===== src/rtl/serial_adder_ctrl_pkg.sv =====
// Shared definitions for the bit-serial adder controller.
package serial_adder_ctrl_pkg;

    typedef enum logic [1:0] {
        IDLE  = 2'd0,
        SHIFT = 2'd1,
        DONE  = 2'd2
    } state_t;

endpackage


===== src/rtl/serial_adder_ctrl_if.sv =====
// Request/result bundle for serial_adder_ctrl; WIDTH must match the attached adder.
interface serial_adder_ctrl_if #(
    parameter int WIDTH = 8
);
    logic             start;
    logic [WIDTH-1:0] a;
    logic [WIDTH-1:0] b;
    logic             cin;
    logic             busy;
    logic             done;
    logic [WIDTH-1:0] sum;
    logic             cout;

    modport master (output start, a, b, cin, input busy, done, sum, cout);
    modport slave  (input start, a, b, cin, output busy, done, sum, cout);
endinterface


===== src/rtl/serial_adder_ctrl_fa.sv =====
// One-bit full adder built from two half-adder stages.
module full_adder_using_ha (
    output logic sum,
    output logic cout,
    input  logic a,
    input  logic b,
    input  logic cin
);
    logic s1, c1, c2;

    always_comb begin
        s1   = a ^ b;
        c1   = a & b;
        sum  = s1 ^ cin;
        c2   = s1 & cin;
        cout = c1 | c2;
    end
endmodule


===== src/rtl/serial_adder_ctrl.sv =====
// Bit-serial adder: one full-adder cell fed LSB first, registered carry between slices.
module serial_adder_ctrl
    import serial_adder_ctrl_pkg::*;
#(
    parameter int WIDTH = 8
) (
    input  logic                clk,
    input  logic                rst,
    serial_adder_ctrl_if.slave  bus
);
    localparam int CNT_W = $clog2(WIDTH + 1);

    state_t             state_q, state_d;
    logic [WIDTH-1:0]   a_sr_q, a_sr_d;
    logic [WIDTH-1:0]   b_sr_q, b_sr_d;
    logic [WIDTH-1:0]   sum_sr_q, sum_sr_d;
    logic               carry_q, carry_d;
    logic [CNT_W-1:0]   cnt_q, cnt_d;
    logic [WIDTH-1:0]   sum_q, sum_d;
    logic               cout_q, cout_d;
    logic               fa_s, fa_cout;

    full_adder_using_ha u_fa (
        .sum  (fa_s),
        .cout (fa_cout),
        .a    (a_sr_q[0]),
        .b    (b_sr_q[0]),
        .cin  (carry_q)
    );

    always_comb begin
        state_d  = state_q;
        a_sr_d   = a_sr_q;
        b_sr_d   = b_sr_q;
        sum_sr_d = sum_sr_q;
        carry_d  = carry_q;
        cnt_d    = cnt_q;
        sum_d    = sum_q;
        cout_d   = cout_q;
        case (state_q)
            IDLE: begin
                if (bus.start) begin
                    a_sr_d  = bus.a;
                    b_sr_d  = bus.b;
                    carry_d = bus.cin;
                    cnt_d   = '0;
                    state_d = SHIFT;
                end
            end
            SHIFT: begin
                sum_sr_d = {fa_s, sum_sr_q[WIDTH-1:1]};
                a_sr_d   = a_sr_q >> 1;
                b_sr_d   = b_sr_q >> 1;
                carry_d  = fa_cout;
                cnt_d    = cnt_q + CNT_W'(1);
                // Last slice: publish the result on the same edge that enters DONE.
                if (cnt_q == CNT_W'(WIDTH - 1)) begin
                    state_d = DONE;
                    sum_d   = sum_sr_d;
                    cout_d  = fa_cout;
                end
            end
            DONE:    state_d = IDLE;
            default: state_d = IDLE;
        endcase
    end

    always_ff @(posedge clk) begin
        if (rst) begin
            state_q  <= IDLE;
            a_sr_q   <= '0;
            b_sr_q   <= '0;
            sum_sr_q <= '0;
            carry_q  <= 1'b0;
            cnt_q    <= '0;
            sum_q    <= '0;
            cout_q   <= 1'b0;
        end else begin
            state_q  <= state_d;
            a_sr_q   <= a_sr_d;
            b_sr_q   <= b_sr_d;
            sum_sr_q <= sum_sr_d;
            carry_q  <= carry_d;
            cnt_q    <= cnt_d;
            sum_q    <= sum_d;
            cout_q   <= cout_d;
        end
    end

    assign bus.busy = (state_q == SHIFT);
    assign bus.done = (state_q == DONE);
    assign bus.sum  = sum_q;
    assign bus.cout = cout_q;
endmodule


===== src/flat_wrapper.sv =====
// flat-port wrapper written by rule: the top's interface ports become plain ports
module serial_adder_ctrl_flat import serial_adder_ctrl_pkg::*;
#(
    parameter int WIDTH = 8
)
  (clk, rst, bus_start, bus_a, bus_b, bus_cin, bus_busy, bus_done, bus_sum, bus_cout);
  serial_adder_ctrl_if #(.WIDTH(WIDTH)) bus_i ();
  input  logic clk;
  input  logic rst;
  input wire logic [$bits(bus_i.start)-1:0] bus_start;
  input wire logic [$bits(bus_i.a)-1:0] bus_a;
  input wire logic [$bits(bus_i.b)-1:0] bus_b;
  input wire logic [$bits(bus_i.cin)-1:0] bus_cin;
  output wire logic [$bits(bus_i.busy)-1:0] bus_busy;
  output wire logic [$bits(bus_i.done)-1:0] bus_done;
  output wire logic [$bits(bus_i.sum)-1:0] bus_sum;
  output wire logic [$bits(bus_i.cout)-1:0] bus_cout;
  assign bus_i.start = bus_start;
  assign bus_i.a = bus_a;
  assign bus_i.b = bus_b;
  assign bus_i.cin = bus_cin;
  assign bus_busy = bus_i.busy;
  assign bus_done = bus_i.done;
  assign bus_sum = bus_i.sum;
  assign bus_cout = bus_i.cout;
  serial_adder_ctrl #(.WIDTH(WIDTH)) u_core (.clk(clk), .rst(rst), .bus(bus_i));
endmodule

===== config.mk =====
export PLATFORM = ihp-sg13g2
export DESIGN_NAME = serial_adder_ctrl_flat
export DESIGN_NICKNAME = d
export VERILOG_FILES = /design/src/rtl/serial_adder_ctrl_pkg.sv /design/src/rtl/serial_adder_ctrl_if.sv /design/src/rtl/serial_adder_ctrl_fa.sv /design/src/rtl/serial_adder_ctrl.sv /design/src/flat_wrapper.sv
export SDC_FILE = /design/constraint.sdc
export NUM_CORES = 1
export LEC_CHECK = 0
export ABC_CLOCK_PERIOD_IN_PS = 1150
export BUFFER_PORTS_ARGS = -buffer_cell sg13g2_buf_2
export CORE_UTILIZATION = 58
export CTS_BUF_LIST = sg13g2_buf_4 sg13g2_buf_8
export DETAILED_ROUTE_END_ITERATION = 16
export PLACE_DENSITY = 0.83
export SYNTH_ARGS = -nofsm -noshare
export SYNTH_HDL_FRONTEND = slang
export SYNTH_SLANG_ARGS = --single-unit

===== constraint.sdc =====
create_clock -name clk -period 1.15 [get_ports clk]
set_input_delay 0.115 -clock clk [delete_from_list [all_inputs] [get_ports clk]]
set_output_delay 0.115 -clock clk [all_outputs]
set_load 0.03 [all_outputs]

-- Word level (Yosys, flattened, before mapping)
Index checks and enable logic that the tools add are counted.
Widths: inputs -> output; s select.
- flip-flop bits (word level): 40
- input bits: 20
- output and inout port bits: 11
- word-level logic and storage cells: 35
- add/sub/neg operators: 1
- eq/ne operators: 5
- mux-type cells: 11
- bitwise gates (word level): 5
- reductions and logical operators: 5
- operators by type and width (operator ; count):
    $pmux 8 s2 ; 2
    $mux 8 ; 2
    $pmux 4 s2 ; 1
    $reduce_and 2->1 ; 3
    $add 4x1->4 const B ; 1
    $eq 4x3->1 const B ; 1
    $mux 2 ; 2
    $mux 4 ; 1
    $pmux 2 s2 ; 1
    $and 1x1->1 ; 2
    $eq 2x1->1 const B ; 1
    $eq 2x2->1 const B ; 1
    $logic_not 2->1 ; 1
    $ne 2x1->1 const B ; 1
    $ne 2x2->1 const B ; 1
    $pmux 1 s2 ; 1
    $reduce_bool 2->1 ; 1
    $xor 1x1->1 ; 2
    $mux 1 ; 1
    $or 1x1->1 ; 1

-- Depth between registers and ports, before layout
Gate-level depths: netlist of run 1.
- depth after elaboration: 4
- depth in mapped cells: 6
- mapped depth without buffers: 4

-- Modules after synthesis
Synthesis of run 1 repeated with hierarchy kept, for this count alone.
- cell total of the unflattened synthesis: 227
- area total of the unflattened synthesis: 3804.8 µm²
- modules (own cells, without submodules) (module ; instances ; cells an instance ; area each (µm²) ; sequential area each (µm²)):
    serial_adder_ctrl ; 1 ; 222 ; 3752.1 ; 1910.6
    full_adder_using_ha ; 1 ; 5 ; 52.6 ; 0.0

-- Worst setup path after synthesis of run 1
OpenSTA, ideal clock, no wires.
- path type: register to register
- from: reg u_core.state_q[1]
- to: reg u_core.cout_q (netlist: u_core.bus.cout)
- setup time: 0.125 ns
- arrival: 0.765 ns
- required time: 1.025 ns
- slack: 0.259 ns
- cell stages (with the launch flop): 7
- path buffers: 2
- period minus slack after synthesis: 0.891 ns
- cells stage by stage: dfrbpq_1 nand2b_2 buf_8 or3_1 buf_4 nor2_1 nor3_2
- longest elaborated chain between the ends: 2
- RTL lines (what ; RTL line ; text):
    start: declaration ; serial_adder_ctrl.sv:13 ; state_t state_q, state_d;
    start signal: assignment ; serial_adder_ctrl.sv:79 ; state_q <= state_d;
    $eq 2x1->1 ; serial_adder_ctrl.sv:40 ; case (state_q)
    $reduce_and 2->1 (no source line) ; n/a ;
    end signal: assignment ; serial_adder_ctrl.sv:86 ; cout_q <= cout_d;
    end: declaration ; serial_adder_ctrl.sv:20 ; logic cout_q, cout_d;
No other way between the ends.
A chain may end at the register's enable or synchronous reset.

-- Worst setup path in the final report of run 1
- from: reg u_core.state_q[1]
- to: out bus_busy
- longest elaborated chain between the ends: 1
- RTL lines (what ; RTL line ; text):
    $eq 2x1->1 ; serial_adder_ctrl.sv:90 ; assign bus.busy = (state_q == SHIFT);
    end: declaration ; flat_wrapper.sv:14 ; output wire logic [$bits(bus_i.busy)-1:0] bus_busy;
No other way between the ends.

==> metrics.md, run 1 <==
| Metric | Value |
|---|---|
| GR Overflow Total | 0 |
| Min setup slack post-route | 77.3 ps |
| WHS | 62.1 ps |
| Pleak | 106 nW |
| R2r startpoint | u_core.state_q[1] |
| H-Tree Depth | 3 |
| P&R area growth vs syn | 21.7% |
| Part of the Yosys area used for sequential elements | 0.558 |
| Placement Cell Area | 0.00401 mm^2 |
| Routed WL per cell | 19.4 um |
| Delay-heaviest family, CP | buffers and inverters |
| Metal2 WL | 3010 um |
| DP HPWL | 4240 um |
| Setup crit start kind | flip-flop |
| NumNets Final | 307 |
| Slew margin rel. | 0.912 |
| Initial DRC count | 48 |
| Clk slew on worst S/H paths | 40 ps |
| Initial DRT Pass Iterations | 4 |
| Die width | 112 um |
| Metal4 routed WL | 110 um |
| Setup tns final | 0 ps |
| Vias per cell | 5.25 |
| Peak VDD IR | 7.25 mV |
| Layout Cells excl Fill | 286 |
| Fin area | 0.00417 mm^2 |
| Largest net degree at the start of global routing | 9 |
| Share of cells above drive strength 1 | 0.175 |
| Crit Path Class | reg2out |
| Num tapcells | 0 |
| Max Freq | 932 MHz |
| Die H | 112 um |
| Avg Cell Area, Syn | 17.2 um^2 |
| Sum of buffers and inverters on the critical path | 3 |
| Max-fanout violation count | 0 |
| Max incr delay on CP | 210 ps |
| Antenna cell count | 0 |
| Final min period | 1070 ps |
| CTS tree | done |
| Crit. Startpoint | u_core.state_q[1] |
| Starting Density | 0.624 |
| Post-Syn Area | 0.00342 mm^2 |
| Crit-path cells | nand2b_2 > buf_2 > inv_2 > buf_4 |
| Crit path DAT | 960 ps |
| Crit share post-route | 0.933 |
| Total die area | 0.0125 mm^2 |
| Commonest non-fill, non-tap cell in the layout | nor2_1 |
| Via Count | 1501 |
| Commonest cells after routing, fill and taps aside | 41 x nor2_1, 39 x tiehi, 37 x dfrbpq_1 |
| Cell accounting for the most synthesized area | dfrbpq_1 |
| First-pass GRT wire length | 9160 um |
| Number of remaining DRC errors | 0 |
| Status | completed |
| Final GP Congestion | 0.474 |
| Max_cap viols | 0 |
| Clk buf depth | 2 |
| Max Slew Vio Count | 0 |
| Initial antenna violation count | 0 |
| Clock sinks | 39 |
| Placement Setup Slack | 118 ps |
| Worst Path Required | 1030 ps |
| Pwr Density | 652 mW/mm^2 |
| Detailed Route WL | 5540 um |
| Core ar. | 0.00548 mm^2 |
| Inst Count DP | 275 |
| Worst-path fanout max | 8 |
| Cts hold-fix bufs | 0 |
| Distinct cells, synth | 25 |
| Synth top area cells | dfrbpq_1 56%, nor2_1 8.7%, mux2_1 8.0%, nand2_1 7.0%, a21oi_1 4.5% |
| Number of buffers created by CTS | 9 |
| Hold wc startpoint | rst |
| Unrepaired setup endpoints after global routing | no |
| Slew @ Worst Pin | 221 ps |
| Skew-Pair Late Insertion Delay | 220 ps |
| Synth Register Bits | 39 |
| Slowest CP cell | dfrbpq_2 |
| Ports | 31 |
| DR top layer | Metal4 |
| Worst min path class | in2reg |
| Worst setup EP type | output port |
| Yosys warns | 1 |
| CTS root buf | buf_4 |
| Clk_skew | 3.31 ps |
| Final ANT Viol Nets | 0 |
| Final setup violation count | 0 |
| Total GRT Usage | 0.0674 |
| Number of global-route vias before repair | 1552 |
| Endpoints failing hold | 0 |
| Count of input and output buffers | 30 |
| Syn Inst Count | 199 |
| Metal3 WL post-DR | 2420 um |
| Share of the synthesized area in the top cell type | 0.558 |
| Row cnt | 19 |
[area by class of cell]
type | instances | area (um^2)
Timing Repair Buffer | 50 | 450
Fill cell | 231 | 1320
Sequential cell | 39 | 1910
Clock inverter | 1 | 5.44
Multi-Input combinational cell | 144 | 1360
Tie cell | 39 | 283
Clock buffer | 9 | 131
Inverter | 4 | 23.6
[sequential cells by signal, summed over array words and instances (netlist names)]
signal	cells
u_core.cnt_q	4
u_core.bus.sum	8
u_core.carry_q	1
u_core.a_sr_q	8
u_core.sum_sr_q	7
u_core.state_q	2
u_core.b_sr_q	8
u_core.bus.cout	1
[Yosys cell counts]
library cell,number
tiehi,1
a22oi_1,5
nand3_1,1
o21ai_1,3
or3_1,1
nor2b_1,1
xnor2_1,2
inv_2,1
nor3_1,17
a21oi_1,17
nand2b_1,2
buf_8,2
inv_1,3
and2_1,1
nand2b_2,1
nor2_1,41
buf_4,1
mux2_1,15
a21oi_2,1
nand2_1,33
nor4_1,1
dfrbpq_1,39
nor3_2,2
buf_1,7
buf_2,1
[routing by layer]
| layer | GRT usage | up-vias |
|---|---|---|
| Metal2 | 0.181 | 656 |
| Metal1 | - | 825 |
| Metal3 | 0.0990 | 20 |
| Metal4 | 0 | 0 |
| Metal5 | 0 | - |
[power breakdown]
group	switching, W	total [W]	internal, W
logic	0.000110	0.000209	0.0000989
clock network	0.000292	0.000581	0.000289
registers	0.0000273	0.00193	0.00190
[logic make-up after synthesis]
kind of cell | synth area share
mux | 0.0795
other cells | 0.00212
compound gates | 0.0731
buf+inv | 0.0424
flops | 0.558
xor+xnor | 0.00848
simple gates | 0.236
[stage by stage]
stage          utilization  total power [W]
6_report             0.760          0.00272
5_1_grt              0.760          0.00282
4_1_cts              0.757          0.00273
3_5_place_dp         0.732          0.00215
3_3_place_gp         0.732          0.00215
2_1_floorplan            -          0.00209
[worst paths after layout]
check                                          end  slack (ps)  cells past startpoint
worst min register to register   u_core.bus.sum[3]         300                      2
worst max register to register    u_core.b_sr_q[2]         140                      5
worst min-delay path            u_core.sum_sr_q[3]          60                      2
worst max-delay path                      bus_busy          80                      4
[timing repair]
action | 4_1_cts | 5_1_grt
resized for setup | 1 | 3
setup endpoints to repair | 1 | 1
pin swaps | 0 | 0
setup buffers | 0 | 1
Power figures use the tool's default switching activity.
==> run 2, diff against run 1 <==
- CORE_UTILIZATION: 58 -> 59
- PLACE_DENSITY: 0.83 -> 0.84
- SYNTH_HIERARCHICAL: default -> 1
==> run 2 against run 1 <==
  * Register-to-register slack hardly changed
  * Cell area is 8.8% higher
  * Synthesized cell count grew 14%
  * Via count increased by 12%
  * Sequential power hardly changed
  * Highest routed layer is now Metal5
  * Fmax fell by 1.0%
  * Power is essentially flat
  * Combinational power grew 2%
  * Global-route usage down 0.062 points
  * Sequential cell count unchanged
==> metrics.md, run 2 <==
| Metric | Value |
|---|---|
| Status | completed |
| Share of the synthesized area in the top cell type | 0.502 (-0.0562) |
| Max-fanout violation count | 0 (unchanged) |
| Unrepaired setup endpoints after global routing | yes |
| Clk_skew | 4.05 ps (+0.734 ps) |
| Max_cap viols | 0 (unchanged) |
| Ports | 31 (unchanged) |
| Total die area | 0.0133 mm^2 (+6.3%) |
| Register area | 0.00191 mm^2 (-0.19%) |
| Num tapcells | 0 (unchanged) |
| Yosys warns | 5 (+4) |
| Layout Cells excl Fill | 314 (+9.8%) |
| Cts hold-fix bufs | 0 (unchanged) |
| Initial DRT Pass Iterations | 4 (unchanged) |
| Endpoints failing hold | 0 (unchanged) |
| Core ar. | 0.00602 mm^2 (+9.9%) |
| Clk buf depth | 2 (unchanged) |
| H-Tree Depth | 3 (unchanged) |
| Detailed Route WL | 6210 um (+12%) |
| Clk slew on worst S/H paths | 40 ps (about the same) |
| Routed WL per cell | 19.8 um (+2.0%) |
| GR Overflow Total | 0 (unchanged) |
| Final min period | 1080 ps (+11.1 ps) |
| Crit Path Class | reg2out |
| Worst min path class | in2reg |
| Number of buffers created by CTS | 9 (unchanged) |
| Distinct cells, synth | 27 (+8.0%) |
| Final ANT Viol Nets | 0 (unchanged) |
| Crit share post-route | 0.942 (+0.00963) |
| Crit-path cells | inv_1 > buf_1 > nor2_1 > buf_2 |
| CP endpoint | bus_done |
| Vias per cell | 5.37 (+2.2%) |
| Post-Syn Area | 0.00380 mm^2 (+11%) |
| Worst-path fanout max | 7 (-1) |
| Largest net degree at the start of global routing | 9 (unchanged) |
| Pwr Density | 599 mW/mm^2 (-8.1%) |
| Initial antenna violation count | 0 (unchanged) |
| Initial DRC count | 124 (+160%) |
| Commonest cells after routing, fill and taps aside | 39 x dfrbpq_1, 39 x tiehi, 31 x buf_2 |
| Die H | 115 um (+3.1%) |
| Max incr delay on CP | 240 ps (+30 ps) |
| Antenna cell count | 0 (unchanged) |
| Metal3 WL post-DR | 2540 um (+5.1%) |
| Setup crit start kind | flip-flop |
| CTS root buf | buf_4 |
| Clock sinks | 39 (unchanged) |
| DP HPWL | 4800 um (+13%) |
| Starting Density | 0.632 (+0.00733) |
| Crit path DAT | 970 ps (about the same) |
| Share of cells above drive strength 1 | 0.143 (-0.0315) |
| NumNets Final | 335 (+9.1%) |
| Max Freq | 923 MHz (-1.0%) |
| Skew-Pair Late Insertion Delay | 220 ps (about the same) |
| Slew @ Worst Pin | 218 ps (-3.43 ps) |
| Pwr Total | 0.00272 W (about the same) |
| R2R cell count | 5 (unchanged) |
| Worst setup EP type | output port |
| WHS | 53.7 ps (-8.38 ps) |
| Reg-to-Reg End | u_core/a_sr_q[1] |
| Row cnt | 20 (+1) |
| CTS tree | done |
| Fin area | 0.00453 mm^2 (+8.8%) |
| Layout fillers | 286 (+24%) |
| Synth Register Bits | 39 (unchanged) |
| DR top layer | Metal5 |
| Peak VDD IR | 7.37 mV (+1.7%) |
| Number of remaining DRC errors | 0 (unchanged) |
| R2r startpoint | u_core/state_q[1] |
| Most frequent cell after synthesis | dfrbpq_1 |
| Placement Cell Area | 0.00439 mm^2 (+9.3%) |
| Main synth FF type | dfrbpq_1 |
| Syn Inst Count | 227 (+14%) |
| Final setup violation count | 0 (unchanged) |
| P&R area growth vs syn | 19.1% |
| Cell accounting for the most synthesized area | dfrbpq_1 |
| Number of global-route vias before repair | 1720 (+11%) |
| Avg Cell Area, Syn | 16.8 um^2 (-2.5%) |
| Max Slew Vio Count | 0 (unchanged) |
| Multi-input logic area | 0.00160 mm^2 (+18%) |
| Synth top area cells | dfrbpq_1 50%, a221oi_1 5.7%, nand2_1 5.7%, and3_1 5.0%, nand3b_1 5.0% |
| Count of input and output buffers | 30 (unchanged) |
| Worst Path Required | 1030 ps (about the same) |
| Final GP Congestion | 0.484 (+2.1%) |
| Metal2 WL | 3510 um (+16%) |
| Top cells by count, synth | 39 x dfrbpq_1, 30 x nand2_1, 21 x nor2b_1 |
| Slew margin rel. | 0.913 (+0.00137) |
| Part of the Yosys area used for sequential elements | 0.502 (-0.0562) |
| Total GRT Usage | 0.0667 (-0.000624) |
| Die width | 115 um (+3.1%) |
| Post-CTS Repair Setup Buffers | 0 (unchanged) |
| Crit. Startpoint | u_core/state_q[1] |
| Inst Count DP | 304 (+11%) |
| Slowest CP cell | dfrbpq_1 |
| Via Count | 1685 (+12%) |
| Pleak | 111 nW (+5.2%) |
| R2R Setup Slk | 140 ps (about the same) |
| Metal4 routed WL | 124 um (+13%) |
| First-pass GRT wire length | 10100 um (+9.8%) |
-- run 2: cell types whose count changed after synthesis, moves of 4 or more --
cell,previous run,this run
a21oi_1,17,13
a221oi_1,0,15
a22oi_1,5,1
and3_1,0,15
buf_2,1,5
inv_1,3,20
mux2_1,15,10
nand3b_1,0,15
nor2_1,41,7
nor2b_1,1,21
nor3_1,17,2
-- run 2: metal layers --
layer   GRT usage  vias to the layer above
Metal2      0.182                      716
Metal3     0.0959                       27
Metal5          0                        -
Metal4          0                        4
Metal1          -                      938
-- run 2: repair_timing --
| item | in CTS | in global routing |
|---|---|---|
| pin swaps | 0 | 0 |
| resized for setup | 1 | 2 |
| endpoints found under the setup margin | 1 | 2 |
-- run 2: critical path, delay by kind of cell (launching register included) --
family	cells	cell delay [ps]
simple gates	1	80
buf+inv	3	430
flops	1	240
-- run 2: area by class of cell --
class                      count  area share
sequential                    39       0.422
inverter                      20      0.0244
multi-input combinational    149       0.354
clock inverter                 1     0.00120
timing repair buffer          57       0.107
clock buffer                   9      0.0288
tie                           39      0.0625
-- run 2: cells by family after synthesis --
group | count (synthesis) | share of synthesized area
AOI/OAI and AO/OA | 35 | 0.106
xor gates and xnor gates | 2 | 0.00763
buffers and inverters | 38 | 0.0758
DFF | 39 | 0.502
muxes | 10 | 0.0477
other | 1 | 0.00191
and+or+nand+nor | 102 | 0.258
-- run 2: how the worst min path moves through the flow --
stage                  startpoint                  to  slack (ps)  cells past startpoint
6_report                      rst  u_core/sum_sr_q[7]          50                      2
5_1_grt                       rst  u_core/sum_sr_q[7]          40                      2
4_1_cts                       rst  u_core/sum_sr_q[7]          40                      2
3_5_place_dp                  rst  u_core/sum_sr_q[7]         290                      2
3_3_place_gp   u_core/sum_sr_q[1]  u_core/sum_sr_q[1]         280                      2
2_1_floorplan            bus_a[0]    u_core/a_sr_q[0]         230                      2
-- run 2: per-stage QoR --
step | setup slack [ps] | setup TNS, ps | util
floorplan | 280 | 0 | -
global placement | 203 | 0 | 0.728
detailed placement | 145 | 0 | 0.728
CTS | 12.4 | 0 | 0.751
global route | -32.5 | -32.5 | 0.752
finish | 66.2 | 0 | 0.752
-- run 2: power by group --
group	switching (W)	internal, W
Combinational	0.000121	0.0000919
Clock	0.000292	0.000289
Sequential	0.0000237	0.00190
Total	0.000437	0.00228
==> run 3, diff against run 2 <==
- CTS_BUF_LIST: sg13g2_buf_4 sg13g2_buf_8 -> sg13g2_buf_8
==> run 3 against run 2 <==
  * Count of clock-buffer cells in the layout is the same
  * Fmax grew 0.72%
  * Routed wire length grew 3.4%
  * Sequential cell count is the same
  * Hold slack gained 56 ps
  * Global-route usage grew 0.14 points
  * Sequential share of layout area shrank 0.68 points
  * Non-clock buffer count is the same
  * Final cell count is the same
  * Combinational power is essentially flat
  * Largest cell class unchanged
  * Highest routed layer is now Metal4
==> metrics.md, run 3 (same netlist as run 2, synthesis figures left out) <==
| Metric | Value |
|---|---|
| H-Tree Depth | 3 (unchanged) |
| Crit Path Class | reg2out |
| Slew @ Worst Pin | 219 ps (+1.02 ps) |
| Clock sinks | 39 (unchanged) |
| Pwr Density | 664 mW/mm^2 (+11%) |
| Max_cap viols | 0 (unchanged) |
| Number of buffers created by CTS | 9 (unchanged) |
| Total GRT Usage | 0.0682 (+0.00143) |
| Vias per cell | 5.47 (+2.0%) |
| Final min period | 1080 ps (-7.78 ps) |
| Post-CTS Repair Setup Buffers | 0 (unchanged) |
| Skew-Pair Late Insertion Delay | 170 ps (-50 ps) |
| Switching Share | 0.160 (-0.00126) |
| Min setup slack post-route | 74.0 ps (+7.78 ps) |
| Setup crit start kind | flip-flop |
| Status | completed |
| DP HPWL | 4800 um (unchanged) |
| Worst-path fanout max | 7 (unchanged) |
| Worst Path Required | 1030 ps (about the same) |
| Die width | 115 um (unchanged) |
| Endpoints failing hold | 0 (unchanged) |
| Via Count | 1719 (+2.0%) |
| NumNets Final | 335 (unchanged) |
| Clk slew on worst S/H paths | 30 ps (about the same) |
| Max Freq | 929 MHz (+0.72%) |
| Worst min path class | in2reg |
| CTS resizes | 0 (-1) |
| GR Overflow Total | 0 (unchanged) |
| Crit share post-route | 0.936 (-0.00677) |
| Largest net degree at the start of global routing | 9 (unchanged) |
| Total die area | 0.0133 mm^2 (unchanged) |
| Max-fanout violation count | 0 (unchanged) |
| Initial DRT Pass Iterations | 4 (unchanged) |
| Logic pwr share | 0.070 (-0.008) |
| P&R area growth vs syn | 21.0% |
| Pint | 0.00257 W (+13%) |
| Layout Cells excl Fill | 314 (unchanged) |
| Max Slew Vio Count | 0 (unchanged) |
| CTS root buf | buf_8 |
| Peak VDD IR | 9.66 mV (+31%) |
| Final GP Congestion | 0.484 (unchanged) |
| Inst Count DP | 304 (unchanged) |
| Final setup violation count | 0 (unchanged) |
| Share of cells above drive strength 1 | 0.137 (-0.00637) |
| Placement Setup Slack | 145 ps (unchanged) |
| Unrepaired setup endpoints after global routing | no |
| Count of input and output buffers | 30 (unchanged) |
| First-pass GRT wire length | 10300 um (+2.9%) |
| Number of remaining DRC errors | 0 (unchanged) |
| Number of global-route vias before repair | 1744 (+1.4%) |
| Sequential power share | 0.630 (-0.078) |
| Core ar. | 0.00602 mm^2 (unchanged) |
| Num tapcells | 0 (unchanged) |
| Row cnt | 20 (unchanged) |
| Cts hold-fix bufs | 0 (unchanged) |
| Final Core Density | 0.764 (+0.0123) |
| Antenna cell count | 0 (unchanged) |
| Crit path DAT | 960 ps (about the same) |
| Detailed Route WL | 6420 um (+3.4%) |
| Ports | 31 (unchanged) |
| CTS tree | done |
| Clk pwr share | 0.300 (+0.086) |
| Starting Density | 0.632 (unchanged) |
| Initial DRC count | 138 (+11%) |
| Routed WL per cell | 20.4 um (+3.4%) |
| Commonest cells after routing, fill and taps aside | 39 x dfrbpq_1, 39 x tiehi, 30 x buf_2, 30 x nand2_1, 26 x buf_1 |
| Clk_skew | 2.37 ps (-1.67 ps) |
| Setup tns final | 0 ps (unchanged) |
| Pleak | 111 nW (-0.50%) |
| Switch Pwr | 0.000488 W (+12%) |
| Worst setup EP type | output port |
| Die H | 115 um (unchanged) |
| Clk buf depth | 2 (unchanged) |
| Final ANT Viol Nets | 0 (unchanged) |
| Slew margin rel. | 0.913 (about the same) |
| Initial antenna violation count | 0 (unchanged) |
-- run 3: critical path, stage by stage (launching register included) --
cell      delay, ps
dfrbpq_1        220
nand2b_1        180
inv_2           120
buf_1           130
buf_2           140
-- run 3: area by class of cell --
class	count	area, um^2
multi-input cells	149	1600
inverters	20	111
tie cells	39	283
repair buffers	57	484
clock inverters	1	5.44
fillers	274	1420
clock buffers	9	212
flip-flops and latches	39	1910
-- run 3: power groups by stage --
stage,clock [W],combinational [W],sequential (W)
finish,0.000917,0.000214,0.00193
global route,0.000984,0.000239,0.00193
CTS,0.000933,0.000210,0.00193
detailed placement,0,0.000208,0.00194
global placement,0,0.000203,0.00194
floorplan,0,0.000155,0.00194
-- run 3: metrics by stage --
step | total power (W) | cell area (um^2) | hold slack [ps]
4_1_cts | 0.00307 | 4600 | 104
3_5_place_dp | 0.00215 | 4390 | 286
3_3_place_gp | 0.00214 | 4390 | 283
2_1_floorplan | 0.00209 | 4080 | 228
5_1_grt | 0.00315 | 4600 | 108
6_report | 0.00306 | 4600 | 110
-- run 3: worst paths after layout --
path | slack (ps) | cells after the start | from | to
worst min-delay path | 110 | 2 | rst | u_core/sum_sr_q[7]
worst max register to register | 120 | 4 | u_core/state_q[1] | u_core/bus.cout
worst max-delay path | 70 | 4 | u_core/state_q[1] | bus_busy
worst min register to register | 300 | 2 | u_core/b_sr_q[3] | u_core/b_sr_q[3]
-- run 3: routing by layer --
layer	GRT usage	wire length [um]	vias to the layer above	share of wire
Metal1	-	-	944	-
Metal3	0.0980	2620	35	0.41
Metal4	0	210	0	0.033
Metal2	0.186	3590	740	0.56
Metal5	0	0	-	0
